### src/rtl/uart_rx_pkg.sv
// -----------------------------------------------------------------------------
// uart_rx_pkg
// Shared UART definitions used by the receiver (and its transmitter partner).
//   - receiver FSM state encoding (IDLE, START, DATA, STOP)
//   - UART_MIN_BAUD_DIV : smallest legal clk-cycles-per-bit value
//   - half_bit_term()   : terminal count for the half-bit start-bit check
// -----------------------------------------------------------------------------
package uart_rx_pkg;

    localparam int UART_MIN_BAUD_DIV = 4;

    typedef logic [1:0] rx_state_t;

    localparam rx_state_t ST_IDLE  = 2'd0;
    localparam rx_state_t ST_START = 2'd1;
    localparam rx_state_t ST_DATA  = 2'd2;
    localparam rx_state_t ST_STOP  = 2'd3;

    // The counter runs 0..term, so a half-bit wait of div/2 cycles ends at div/2-1.
    function automatic logic [15:0] half_bit_term(input logic [15:0] div);
        return (div >> 1) - 16'd1;
    endfunction

endpackage

### src/rtl/uart_rx_if.sv
// -----------------------------------------------------------------------------
// uart_rx_if
// Bundles the receiver's control, serial and read-side signals.
//   slave  : the receiver (inputs baud_div_i, rx_en_i, rx_bit_i, rx_re_i;
//            outputs dout_o, full_o, empty_o, frame_err_o, overrun_o, busy_o,
//            state_o)
//   master : the driving side (bus logic or testbench), directions reversed.
// Read handshake: dout_o is the FIFO head and is valid whenever empty_o=0;
// a cycle with rx_re_i=1 and empty_o=0 consumes that word at the clock edge.
// rx_re_i while empty_o=1 is ignored.
// -----------------------------------------------------------------------------
interface uart_rx_if
    import uart_rx_pkg::*;
#(
    parameter int DATA_WIDTH = 8
) ();

    logic [15:0]           baud_div_i;
    logic                  rx_en_i;
    logic                  rx_bit_i;
    logic                  rx_re_i;
    logic [DATA_WIDTH-1:0] dout_o;
    logic                  full_o;
    logic                  empty_o;
    logic                  frame_err_o;
    logic                  overrun_o;
    logic                  busy_o;
    rx_state_t             state_o;

    modport slave (
        input  baud_div_i, rx_en_i, rx_bit_i, rx_re_i,
        output dout_o, full_o, empty_o, frame_err_o, overrun_o, busy_o, state_o
    );

    modport master (
        output baud_div_i, rx_en_i, rx_bit_i, rx_re_i,
        input  dout_o, full_o, empty_o, frame_err_o, overrun_o, busy_o, state_o
    );

endinterface

### src/rtl/uart_rx_wbit_fifo.sv
// -----------------------------------------------------------------------------
// wbit_fifo
// Synchronous first-word-fall-through FIFO, DATA_WIDTH x FIFO_DEPTH.
//   clk_i, rst_i  : clock, asynchronous active-high reset
//   wr_en_i       : write wr_data_i (ignored when full_o)
//   rd_en_i       : pop the head (ignored when empty_o)
//   rd_data_o     : head word, 0 while empty
//   full_o/empty_o: occupancy flags
// Simultaneous read and write when neither full nor empty keeps the count.
// -----------------------------------------------------------------------------
module wbit_fifo #(
    parameter int DATA_WIDTH = 8,
    parameter int FIFO_DEPTH = 32
) (
    input  logic                  clk_i,
    input  logic                  rst_i,
    input  logic                  wr_en_i,
    input  logic [DATA_WIDTH-1:0] wr_data_i,
    input  logic                  rd_en_i,
    output logic [DATA_WIDTH-1:0] rd_data_o,
    output logic                  full_o,
    output logic                  empty_o
);

    localparam int AW = (FIFO_DEPTH > 1) ? $clog2(FIFO_DEPTH) : 1;
    localparam int CW = $clog2(FIFO_DEPTH + 1);
    localparam logic [AW-1:0] LAST_IDX = AW'(FIFO_DEPTH - 1);
    localparam logic [CW-1:0] FULL_CNT = CW'(FIFO_DEPTH);

    logic [DATA_WIDTH-1:0] mem [FIFO_DEPTH];
    logic [AW-1:0]         wr_ptr;
    logic [AW-1:0]         rd_ptr;
    logic [CW-1:0]         count;
    logic                  do_wr;
    logic                  do_rd;

    assign full_o  = (count == FULL_CNT);
    assign empty_o = (count == '0);
    assign do_wr   = wr_en_i && !full_o;
    assign do_rd   = rd_en_i && !empty_o;

    // Head is forced to 0 when empty so the read port has a defined reset value
    // even though the storage array itself is not reset.
    assign rd_data_o = empty_o ? '0 : mem[rd_ptr];

    always_ff @(posedge clk_i) begin
        if (do_wr) begin
            mem[wr_ptr] <= wr_data_i;
        end
    end

    always_ff @(posedge clk_i or posedge rst_i) begin
        if (rst_i) begin
            wr_ptr <= '0;
            rd_ptr <= '0;
            count  <= '0;
        end else begin
            if (do_wr) begin
                wr_ptr <= (wr_ptr == LAST_IDX) ? '0 : wr_ptr + 1'b1;
            end
            if (do_rd) begin
                rd_ptr <= (rd_ptr == LAST_IDX) ? '0 : rd_ptr + 1'b1;
            end
            if (do_wr && !do_rd) begin
                count <= count + 1'b1;
            end else if (do_rd && !do_wr) begin
                count <= count - 1'b1;
            end
        end
    end

endmodule

### src/rtl/uart_rx.sv
// -----------------------------------------------------------------------------
// uart_rx
// 8N1 UART receiver (LSB first, 1 start bit, 1 stop bit, no parity) feeding a
// first-word-fall-through receive FIFO.
//   clk_i : clock, all logic on posedge
//   rst_i : asynchronous active-high reset
//   bus   : uart_rx_if slave modport
//           baud_div_i  clk cycles per bit (>= 4), latched at start-bit detect
//           rx_en_i     enable; low aborts any frame in progress
//           rx_bit_i    asynchronous serial line, idle high
//           rx_re_i     pop FIFO head
//           dout_o      FIFO head, valid while empty_o=0
//           full_o / empty_o  FIFO flags
//           frame_err_o 1-cycle pulse: stop bit sampled low
//           overrun_o   1-cycle pulse: good byte dropped, FIFO full
//           busy_o      receiver not idle
//           state_o     current FSM state (debug)
// The line is sampled once per bit near the bit centre: half a bit after the
// start edge, then every full bit period.
// -----------------------------------------------------------------------------
module uart_rx
    import uart_rx_pkg::*;
#(
    parameter int DATA_WIDTH = 8,
    parameter int FIFO_DEPTH = 32
) (
    input  logic     clk_i,
    input  logic     rst_i,
    uart_rx_if.slave bus
);

    localparam int BW = (DATA_WIDTH > 1) ? $clog2(DATA_WIDTH) : 1;
    localparam logic [BW-1:0] LAST_BIT = BW'(DATA_WIDTH - 1);

    rx_state_t             state;
    logic                  rx_m;
    logic                  rx_s;
    logic                  rx_q;
    logic [15:0]           div_q;
    logic [15:0]           cnt;
    logic [15:0]           term;
    logic                  tick;
    logic [BW-1:0]         bit_idx;
    logic [DATA_WIDTH-1:0] shreg;
    logic                  frame_err;
    logic                  overrun;
    logic                  wr_en;
    logic                  fifo_full;
    logic                  fifo_empty;
    logic [DATA_WIDTH-1:0] fifo_dout;

    // Terminal count: half a bit while checking the start bit, a full bit after.
    always_comb begin
        term = div_q - 16'd1;
        if (state == ST_START) begin
            term = half_bit_term(div_q);
        end
    end

    assign tick = (cnt == term);

    // A good stop bit writes the byte on the same edge that samples it, so
    // empty_o drops in the following cycle. A full FIFO drops the byte even if
    // a pop happens in that cycle, since full_o is still high.
    assign wr_en = bus.rx_en_i && (state == ST_STOP) && tick && rx_s && !fifo_full;

    always_ff @(posedge clk_i or posedge rst_i) begin
        if (rst_i) begin
            rx_m      <= 1'b1;
            rx_s      <= 1'b1;
            rx_q      <= 1'b1;
            state     <= ST_IDLE;
            div_q     <= '0;
            cnt       <= '0;
            bit_idx   <= '0;
            shreg     <= '0;
            frame_err <= 1'b0;
            overrun   <= 1'b0;
        end else begin
            rx_m      <= bus.rx_bit_i;
            rx_s      <= rx_m;
            rx_q      <= rx_s;
            frame_err <= 1'b0;
            overrun   <= 1'b0;

            if (!bus.rx_en_i) begin
                state   <= ST_IDLE;
                cnt     <= '0;
                bit_idx <= '0;
            end else begin
                case (state)
                    ST_IDLE: begin
                        // Edge (not level) detect: a line stuck low starts one frame only.
                        if (rx_q && !rx_s) begin
                            state <= ST_START;
                            div_q <= bus.baud_div_i;
                            cnt   <= '0;
                        end
                    end
                    ST_START: begin
                        if (tick) begin
                            cnt <= '0;
                            if (!rx_s) begin
                                state   <= ST_DATA;
                                bit_idx <= '0;
                            end else begin
                                // Line went back high before mid start bit: glitch.
                                state <= ST_IDLE;
                            end
                        end else begin
                            cnt <= cnt + 16'd1;
                        end
                    end
                    ST_DATA: begin
                        if (tick) begin
                            cnt   <= '0;
                            // Shift in at the MSB so the first (LSB) bit ends at bit 0.
                            shreg <= {rx_s, shreg[DATA_WIDTH-1:1]};
                            if (bit_idx == LAST_BIT) begin
                                state <= ST_STOP;
                            end else begin
                                bit_idx <= bit_idx + 1'b1;
                            end
                        end else begin
                            cnt <= cnt + 16'd1;
                        end
                    end
                    ST_STOP: begin
                        if (tick) begin
                            cnt   <= '0;
                            state <= ST_IDLE;
                            if (!rx_s) begin
                                frame_err <= 1'b1;
                            end else if (fifo_full) begin
                                overrun <= 1'b1;
                            end
                        end else begin
                            cnt <= cnt + 16'd1;
                        end
                    end
                    default: begin
                        state <= ST_IDLE;
                        cnt   <= '0;
                    end
                endcase
            end
        end
    end

    wbit_fifo #(
        .DATA_WIDTH (DATA_WIDTH),
        .FIFO_DEPTH (FIFO_DEPTH)
    ) u_fifo (
        .clk_i     (clk_i),
        .rst_i     (rst_i),
        .wr_en_i   (wr_en),
        .wr_data_i (shreg),
        .rd_en_i   (bus.rx_re_i),
        .rd_data_o (fifo_dout),
        .full_o    (fifo_full),
        .empty_o   (fifo_empty)
    );

    assign bus.dout_o      = fifo_dout;
    assign bus.full_o      = fifo_full;
    assign bus.empty_o     = fifo_empty;
    assign bus.frame_err_o = frame_err;
    assign bus.overrun_o   = overrun;
    assign bus.busy_o      = (state != ST_IDLE);
    assign bus.state_o     = state;

endmodule

### src/flat_wrapper.sv
// flat-port wrapper written by rule: the top's interface ports become plain ports
module uart_rx_flat import uart_rx_pkg::*;
#(
    parameter int DATA_WIDTH = 8,
    parameter int FIFO_DEPTH = 32
)
  (clk_i, rst_i, bus_baud_div_i, bus_rx_en_i, bus_rx_bit_i, bus_rx_re_i, bus_dout_o, bus_full_o, bus_empty_o, bus_frame_err_o, bus_overrun_o, bus_busy_o, bus_state_o);
  uart_rx_if #(.DATA_WIDTH(DATA_WIDTH)) bus_i ();
  input  logic clk_i;
  input  logic rst_i;
  input wire logic [$bits(bus_i.baud_div_i)-1:0] bus_baud_div_i;
  input wire logic [$bits(bus_i.rx_en_i)-1:0] bus_rx_en_i;
  input wire logic [$bits(bus_i.rx_bit_i)-1:0] bus_rx_bit_i;
  input wire logic [$bits(bus_i.rx_re_i)-1:0] bus_rx_re_i;
  output wire logic [$bits(bus_i.dout_o)-1:0] bus_dout_o;
  output wire logic [$bits(bus_i.full_o)-1:0] bus_full_o;
  output wire logic [$bits(bus_i.empty_o)-1:0] bus_empty_o;
  output wire logic [$bits(bus_i.frame_err_o)-1:0] bus_frame_err_o;
  output wire logic [$bits(bus_i.overrun_o)-1:0] bus_overrun_o;
  output wire logic [$bits(bus_i.busy_o)-1:0] bus_busy_o;
  output wire logic [$bits(bus_i.state_o)-1:0] bus_state_o;
  assign bus_i.baud_div_i = bus_baud_div_i;
  assign bus_i.rx_en_i = bus_rx_en_i;
  assign bus_i.rx_bit_i = bus_rx_bit_i;
  assign bus_i.rx_re_i = bus_rx_re_i;
  assign bus_dout_o = bus_i.dout_o;
  assign bus_full_o = bus_i.full_o;
  assign bus_empty_o = bus_i.empty_o;
  assign bus_frame_err_o = bus_i.frame_err_o;
  assign bus_overrun_o = bus_i.overrun_o;
  assign bus_busy_o = bus_i.busy_o;
  assign bus_state_o = bus_i.state_o;
  uart_rx #(.DATA_WIDTH(DATA_WIDTH), .FIFO_DEPTH(FIFO_DEPTH)) u_core (.clk_i(clk_i), .rst_i(rst_i), .bus(bus_i));
endmodule
### config.mk
export PLATFORM = ihp-sg13g2
export DESIGN_NAME = uart_rx_flat
export DESIGN_NICKNAME = d
export VERILOG_FILES = /design/src/rtl/uart_rx_pkg.sv /design/src/rtl/uart_rx_if.sv /design/src/rtl/uart_rx_wbit_fifo.sv /design/src/rtl/uart_rx.sv /design/src/flat_wrapper.sv
export SDC_FILE = /design/constraint.sdc
export NUM_CORES = 1
export LEC_CHECK = 0
export BUFFER_PORTS_ARGS = -buffer_cell sg13g2_buf_4
export CAP_MARGIN = 20
export CORE_MARGIN = 22
export CORE_UTILIZATION = 60
export DETAILED_ROUTE_END_ITERATION = 10
export PLACE_DENSITY = 0.79
export SLEW_MARGIN = 5
export SYNTH_ARGS = -nofsm -noshare
export SYNTH_HDL_FRONTEND = slang
export SYNTH_HIERARCHICAL = 1
export SYNTH_SLANG_ARGS = --single-unit
### constraint.sdc
create_clock -name clk_i -period 3.1 [get_ports clk_i]
set_input_delay 0.155 -clock clk_i [delete_from_list [all_inputs] [get_ports clk_i]]
set_output_delay 0.155 -clock clk_i [all_outputs]
set_load 0.05 [all_outputs]
==> reports/metrics.cfg, run 1 <==
[logic_synthesis]
synth_compound_gate_area_share_pct = 3.770
synth_cells = 1231
synth_xor_area_share_pct = 1.964
ys_ff_latch = 322
synth_warnings = 5
post_synth_and_or_nand_nor_area_fraction_pct = 8.012
ys_seq_area_share_pct = 54.72
syn_area_um2 = 28830
yosys-mux-area-fraction_pct = 26.90
synth_area_per_cell_um2 = 23.42
ys_dominant_reg_cell = dfrbpq_1
combinational_family_with_the_most_area_after_synthesis = multiplexers
netlist-cell-type-count = 39

[global_route]
grt_start_max_net_pins = 9
grt_first_pass_wirelength_mm = 74.30
globalRouteTotalUtil_pct = 9.066
vias_in_the_first_global_route = 10590
total_congestion_overflow_after_global_routing = 0
grt_antenna_before_repair = 0

[sta]
timing_hold_violations_final = 0
tightest_slew_ps = 485.3
clk_skew_ps = 11.96
fanout_violations = 0
setup_viol = 0
report.final.slew_viol_count = 0
final_min_period_over_clock_period_pct = 97.72
final_period_minus_worst_setup_slack_ps = 3029
slew_headroom_pct = 80.65
holdWs_ps = 23.76
maximum_clock_rate_mhz = 330.1

[cells_and_area]
final_cell_mix = 322 x dfrbpq_1, 293 x mux2_1, 256 x tiehi
non_filler_cells_in_the_finished_layout = 1615
layout_commonest_cell = dfrbpq_1
multi_input_comb_area_um2 = 11750
finalNetCount = 1630
num-fill-cells = 1846
synthToLayoutAreaGrowth_pct = 17.48
regArea_um2 = 15770
antenna_cells_inserted = 0
layout-drive-gt1-share_pct = 8.916

[pwr]
power_per_cell_area_nw_per_um2 = 335.5
p_leak_nw = 1089
seq_power_share_pct = 51.7
irDropWorstVdd_v = 0.004393
switching_share_pct = 17.60
clkPwrFrac_pct = 32.7
p_int_mw = 9.363
p_switching_mw = 2.001
power.share.combinational_pct = 15.6

[routing]
postRouteWirelength_mm = 47.91
wl_per_cell_um = 29.67
drt_first_pass_iters = 4
metal3_length_mm = 20.79
via_count = 9982
vias_per_cell = 6.181
drtAntennaViolNets = 0
drc = 0
routed-wl-metal4_mm = 1.208
drt_first_iter_violations = 522
metal2_wire_length_mm = 25.91

[clocking]
tritoncts = built
numClockSinks = 322
h-tree-depth = 3
clkSlewWorstSetupHoldPaths_ps = 30
clock_tree.root_cell = buf_8
numCtsBuffers = 50
cts.path.max_buffers = 3
worst_skew_pair.late_latency_ps = 320

[setup_path]
cp_slowest_cell = and4_1
worstPathArrival_ps = 3220
cp-end-kind = flip-flop
worst_setup_path_start_kind = flip-flop
cp_max_fo = 8
critical_path.cell_chain = nor2b_2, buf_8, mux2_1, xnor2_1, nand4_1, a221oi_1, and4_1, and4_1, nand3_1, nor3_2, buf_1, inv_1, nor4_2, buf_8, nand3_1, buf_1, mux2_1
critical-path-max-stage-delay_ps = 250
cp.required_ps = 3290
timing_worst_setup_path_type = reg -> reg

[floorplanning]
core-area_um2 = 47160
start_util_pct = 61.13
dieArea_um2 = 69280
top_ports = 36
die_y_um = 263.2
taps = 0
placementRows = 57
die-width_um = 263.2

[placed_design]
place_inst = 1541
place_congestion = 0.4989
dp_hpwl_mm = 34.84
io_buffers = 35

[run_status]
status = finished, final reports clean

[min_path]
hold_path.class = in -> reg

[flow_run]
max-cap-violations = 0

[sequential cells by signal, indices dropped and copies added, names as in the netlist]
signal and cells:
u_core/div_q 16, u_core/u_fifo/wr_ptr 5, u_core/shreg 8, u_core/bus.frame_err_o 1
u_core/bus.state_o 2, u_core/u_fifo/count 6, u_core/rx_m 1, u_core/cnt 16
u_core/rx_s 1, u_core/u_fifo/rd_ptr 5, u_core/bus.overrun_o 1, u_core/bit_idx 3
u_core/rx_q 1, u_core/u_fifo/mem 256
[logic make-up after synthesis]
kind of cell / after synthesis
muxes: 357
AOI/OAI and AO/OA: 103
and+or+nand+nor: 256
xor gates and xnor gates: 39
other: 1
buffers and inverters: 153
DFF: 322
[path summary, 6_finish.rpt]
| check | cells after the start | end | from | slack [ps] |
|---|---|---|---|---|
| min in group asynchronous | 2 | u_core/u_fifo/rd_ptr[4] | rst_i | 100 |
| max | 17 | u_core/u_fifo/mem[24][3] | u_core/bus.state_o[0] | 70 |
| min reg2reg | 0 | u_core/rx_s | u_core/rx_m | 190 |
| max in group asynchronous | 5 | u_core/cnt[2] | rst_i | 2150 |
| min | 2 | u_core/div_q[11] | bus_baud_div_i[11] | 20 |
| max reg2reg | 17 | u_core/u_fifo/mem[24][3] | u_core/bus.state_o[0] | 70 |
[through the flow]
| stage | setup WS (ps) | util [%] | area (µm²) | power, mW | TNS, ps |
|---|---|---|---|---|---|
| after global placement | -17.45 | 65.97 | 31110 | 7.651 | -157.1 |
| after global routing | -39.75 | 71.82 | 33870 | 11.62 | -563.8 |
| after floorplan | 243.5 | - | 30680 | 7.463 | 0 |
| final | 70.68 | 71.82 | 33870 | 11.37 | 0 |
| after detailed placement | -179.7 | 65.97 | 31110 | 7.673 | -9021 |
| after CTS | 11.36 | 71.28 | 33620 | 11.37 | 0 |
[synth_stat cells, types with 4 or more instances]
cell type | instances | area (µm²)
o21ai_1 | 24 | 217.7
and4_1 | 4 | 58.06
nand4_1 | 15 | 163.3
nor2_1 | 45 | 326.6
xnor2_1 | 26 | 377.4
a21oi_1 | 16 | 145.2
a21o_1 | 10 | 127.0
or4_1 | 4 | 58.06
or2_1 | 5 | 45.36
mux2_1 | 293 | 5316
xor2_1 | 13 | 188.7
buf_2 | 45 | 408.2
buf_4 | 6 | 87.09
buf_8 | 6 | 141.5
a22oi_1 | 47 | 509.9
and3_1 | 4 | 50.80
nand2b_1 | 16 | 145.2
nor2b_1 | 20 | 181.4
nor4_1 | 6 | 65.32
mux4_1 | 64 | 2439
nor3_1 | 26 | 235.9
a221oi_1 | 5 | 72.58
nand3_1 | 29 | 263.1
dfrbpq_1 | 322 | 15770
inv_1 | 29 | 157.9
and2_1 | 11 | 99.79
nor2_2 | 4 | 43.55
buf_1 | 65 | 471.7
nand2_1 | 56 | 406.4
[worst max-delay path: cells and delay by family (launching register included)]
kind / cells / cell delay, ps
and+or+nand+nor: 8 / 1400
buffers and inverters: 5 / 670
muxes: 2 / 350
DFF: 1 / 220
AOI/OAI and AO/OA: 1 / 190
xor gates and xnor gates: 1 / 80
[per-layer routing]
layer   global-route usage (%)  share of wire, %  vias up
Metal3                   14.37                43      167
Metal1                       -                 -     5259
Metal2                   22.44                54     4556
Metal4                  0.3387               2.5        0
Metal5                       0                 0        -
[power groups by stage]
stage | combinational, mW | clock [mW] | sequential (mW)
final | 1.77 | 3.71 | 5.88
after global routing | 1.86 | 3.87 | 5.89
after CTS | 1.76 | 3.73 | 5.88
after detailed placement | 1.75 | 0 | 5.92
after global placement | 1.73 | 0 | 5.92
after floorplan | 1.60 | 0 | 5.87
[layout make-up]
type,instances,area share (%)
clock buffer,58,7.189
inverter,30,0.5196
multi-input combinational,755,34.69
sequential,322,46.57
tie,256,5.485
timing repair buffer,194,5.550
[what timing repair did]
item / 4_1_cts / 5_1_grt
setup buffers: 1 / 5
hold buffers: 2 / 8
pin swaps: 1 / 4
resized for setup: 3 / 28
setup endpoints to repair: 217 / 169
hold endpoints to repair: 2 / 8
Note: power is estimated with default switching activity, not from simulation.
==> run 2, diff against run 1 <==
--- a/config.mk
+++ b/config.mk
@@ -5,12 +5,13 @@
 export SDC_FILE = /design/constraint.sdc
 export NUM_CORES = 1
 export LEC_CHECK = 0
+export ABC_AREA = 1
 export BUFFER_PORTS_ARGS = -buffer_cell sg13g2_buf_4
 export CAP_MARGIN = 20
 export CORE_MARGIN = 22
-export CORE_UTILIZATION = 60
+export CORE_UTILIZATION = 35
 export DETAILED_ROUTE_END_ITERATION = 10
-export PLACE_DENSITY = 0.79
+export PLACE_DENSITY = 0.5
 export SLEW_MARGIN = 5
 export SYNTH_ARGS = -nofsm -noshare
 export SYNTH_HDL_FRONTEND = slang
==> reports/metrics.cfg, run 2 <==
[cells_and_area]
layout-drive-gt1-share_pct = 12.34
final_cell_mix = 363 x nand2_1, 322 x dfrbpq_1, 284 x o21ai_1
largest_register = u_core/u_fifo/mem
number_of_flip_flops_under_the_largest_register_name = 256
layout_commonest_cell = nand2_1
largest_registers_ranked_by_flip_flop_count = u_core/u_fifo/mem: 256 flops, u_core/cnt: 16 flops, u_core/div_q: 16 flops
finalNetCount = 2332
synthToLayoutAreaGrowth_pct = 23.67
antenna_cells_inserted = 0

[setup_path]
cp_slowest_cell = dfrbpq_1
cp.required_ps = 3250
cp_max_fo = 7
critical_path.most_common_cell = nand2_2
critical_path.endpoint = u_core/u_fifo/mem[7][4]
worstRegToRegCells = 23
r2r-end = u_core/u_fifo/mem[7][4]
worstPathArrival_ps = 3090
crit-reg2reg-launch = u_core/bus.state_o[0]
critical-path-max-stage-delay_ps = 210
cp-end-kind = flip-flop
regToRegSetupSlack_ps = 160
startpoint = u_core/bus.state_o[0]
worst_setup_path_start_kind = flip-flop
critical_path.cell_chain = nand2_2, buf_2, o21ai_1, nand4_1, nor3_2, nand3_1, nor2_2, nand2_2, nand2_1, xnor2_1, nor2b_2, nand3_1, nor2b_2, nand3_1, nor3_2, nor2b_2, nand2_2, buf_2, nor3_2, buf_8, nand2_2, buf_4, o21ai_1
timing_worst_setup_path_type = reg -> reg

[logic_synthesis]
netlist_top_cells_area = dfrbpq_1 55%, nand2_1 9.7%, o21ai_1 8.9%
netlist-cell-type-count = 32
syn_area_um2 = 28900
ys_dominant_reg_cell = dfrbpq_1
synth_area_per_cell_um2 = 15.93
synthDominantCellAreaShare_pct = 54.59
synthMostInstantiatedCell = nand2_1
synth_top_area_cell = dfrbpq_1
synth_warnings = 5
ys_ff_latch = 322
synth_cells = 1814
ys_seq_area_share_pct = 54.59
synth.cells.most_frequent = 385 x nand2_1, 322 x dfrbpq_1, 284 x o21ai_1

[clocking]
numClockSinks = 322
h-tree-depth = 3
cts.path.max_buffers = 3
clkSlewWorstSetupHoldPaths_ps = 30
worst_skew_pair.late_latency_ps = 280
clock_tree.root_cell = buf_16
tritoncts = built
numCtsBuffers = 50

[pwr]
switching_share_pct = 26.64
p_leak_nw = 3035
total_power_mw = 13.13
p_int_mw = 9.626
irDropWorstVdd_v = 0.02930
clkPwrFrac_pct = 30.8
power.share.combinational_pct = 23.4
power_per_cell_area_nw_per_um2 = 367.3
seq_power_share_pct = 45.8
p_switching_mw = 3.497

[sta]
clk_skew_ps = 7.860
setup_viol = 0
maximum_clock_rate_mhz = 339.6
report.final.slew_viol_count = 0
final_period_minus_worst_setup_slack_ps = 2944
timing_hold_violations_final = 0
tightest_slew_ps = 629.1
final_min_period_over_clock_period_pct = 94.98
fanout_violations = 0
setup_repair_after_global_routing_missed_its_margin = yes
slew_headroom_pct = 74.91
post-route-worst-setup-slack_ps = 155.6

[floorplanning]
placementRows = 75
die_y_um = 331.3
start_util_pct = 35.51
dieArea_um2 = 109800
taps = 0
die-width_um = 331.3
core-area_um2 = 81380
top_ports = 36

[placed_design]
place_congestion = 0.4754
dp_hpwl_mm = 45.12
detailedPlace.worstSlack_ps = -31.22
io_buffers = 35

[min_path]
hold_path_depth = 3
hold_path.class = in -> reg

[routing]
postRouteWirelength_mm = 60.41
drt_first_pass_iters = 4
vias_per_cell = 5.629
drtAntennaViolNets = 0
wl_per_cell_um = 26.07
via_count = 13040
drt_first_iter_violations = 548
drc = 0

[global_route]
grt_first_pass_wirelength_mm = 90.68
grt_antenna_before_repair = 0
total_congestion_overflow_after_global_routing = 0
vias_in_the_first_global_route = 13160
globalRouteTotalUtil_pct = 7.009
grt_start_max_net_pins = 9

[run_status]
status = finished, final reports clean

[flow_run]
max-cap-violations = 0

-- run 2: cells by family (layout without fill, tap and decap cells) --
family,count (synthesis),count (layout),share of synthesized area (%)
mux,15,15,0.9419
compound gates,381,381,12.24
other cells,1,256,0.02512
simple gates,882,882,25.71
xor+xnor,24,24,1.206
buf+inv,189,437,5.293
flops,322,322,54.59
-- run 2: power by group through the flow --
stage	clock [mW]	sequential (mW)	combinational (mW)
floorplan	0	6.03	2.00
global placement	0	6.07	3.04
detailed placement	0	6.07	3.04
CTS	4.09	6.02	3.04
global route	4.25	6.04	3.41
finish	4.04	6.02	3.07
-- run 2: stage by stage --
stage / setup TNS [ps] / instance area (µm²) / instances / util [%] / hold slack, ps
CTS: 0 / 34370 / 2254 / 42.23 / 2.257
floorplan: 0 / 30750 / 2069 / - / 183.6
global route: -13040 / 35740 / 2317 / 43.92 / 2.558
finish: 0 / 35740 / 2317 / 43.92 / 52.11
global placement: 0 / 31720 / 2195 / 38.98 / 185.2
detailed placement: -31.22 / 31720 / 2195 / 38.98 / 186.0
-- run 2: worst min path at each step --
stage | from | endpoint | slack (ps)
after global placement | u_core/rx_m | u_core/rx_s | 190
after detailed placement | u_core/rx_m | u_core/rx_s | 190
final | bus_baud_div_i[12] | u_core/div_q[12] | 50
after floorplan | u_core/rx_m | u_core/rx_s | 180
after CTS | bus_baud_div_i[10] | u_core/div_q[10] | 2
after global routing | bus_baud_div_i[14] | u_core/div_q[14] | 3
-- run 2: critical path: cells and delay by family, from the launching register on --
kind,cells,cell delay (ps)
xor gates and xnor gates,1,80
AOI/OAI and AO/OA,2,220
DFF,1,210
buffers and inverters,4,460
and+or+nand+nor,16,1830
-- run 2: cell type report --
cell class                      count  area [µm²]
Fill cell                        4971       45640
Sequential cell                   322       15770
Multi-Input combinational cell   1302       11690
Timing Repair Buffer              305        3368
Clock buffer                       58        2631
Tie cell                          256        1858
Inverter                           74       415.5
-- run 2: metal layers --
layer / global-route usage (%) / wire length, µm / vias up / part of all wire, %
Metal1: - / - / 7036 / -
Metal2: 15.89 / 30840 / 5875 / 51
Metal3: 12.44 / 28830 / 130 / 48
Metal4: 0 / 734 / 2 / 1.2
Metal5: 0 / 3 / - / 0.0050
-- run 2: timing repair --
item / 4_1_cts / 5_1_grt
endpoints found under the setup margin: 1 / 264
gates resized for setup: 1 / 166
setup buffers: 0 / 63
hold endpoints to repair: 1 / 0
pin swaps: 0 / 16
hold buffers: 1 / 0
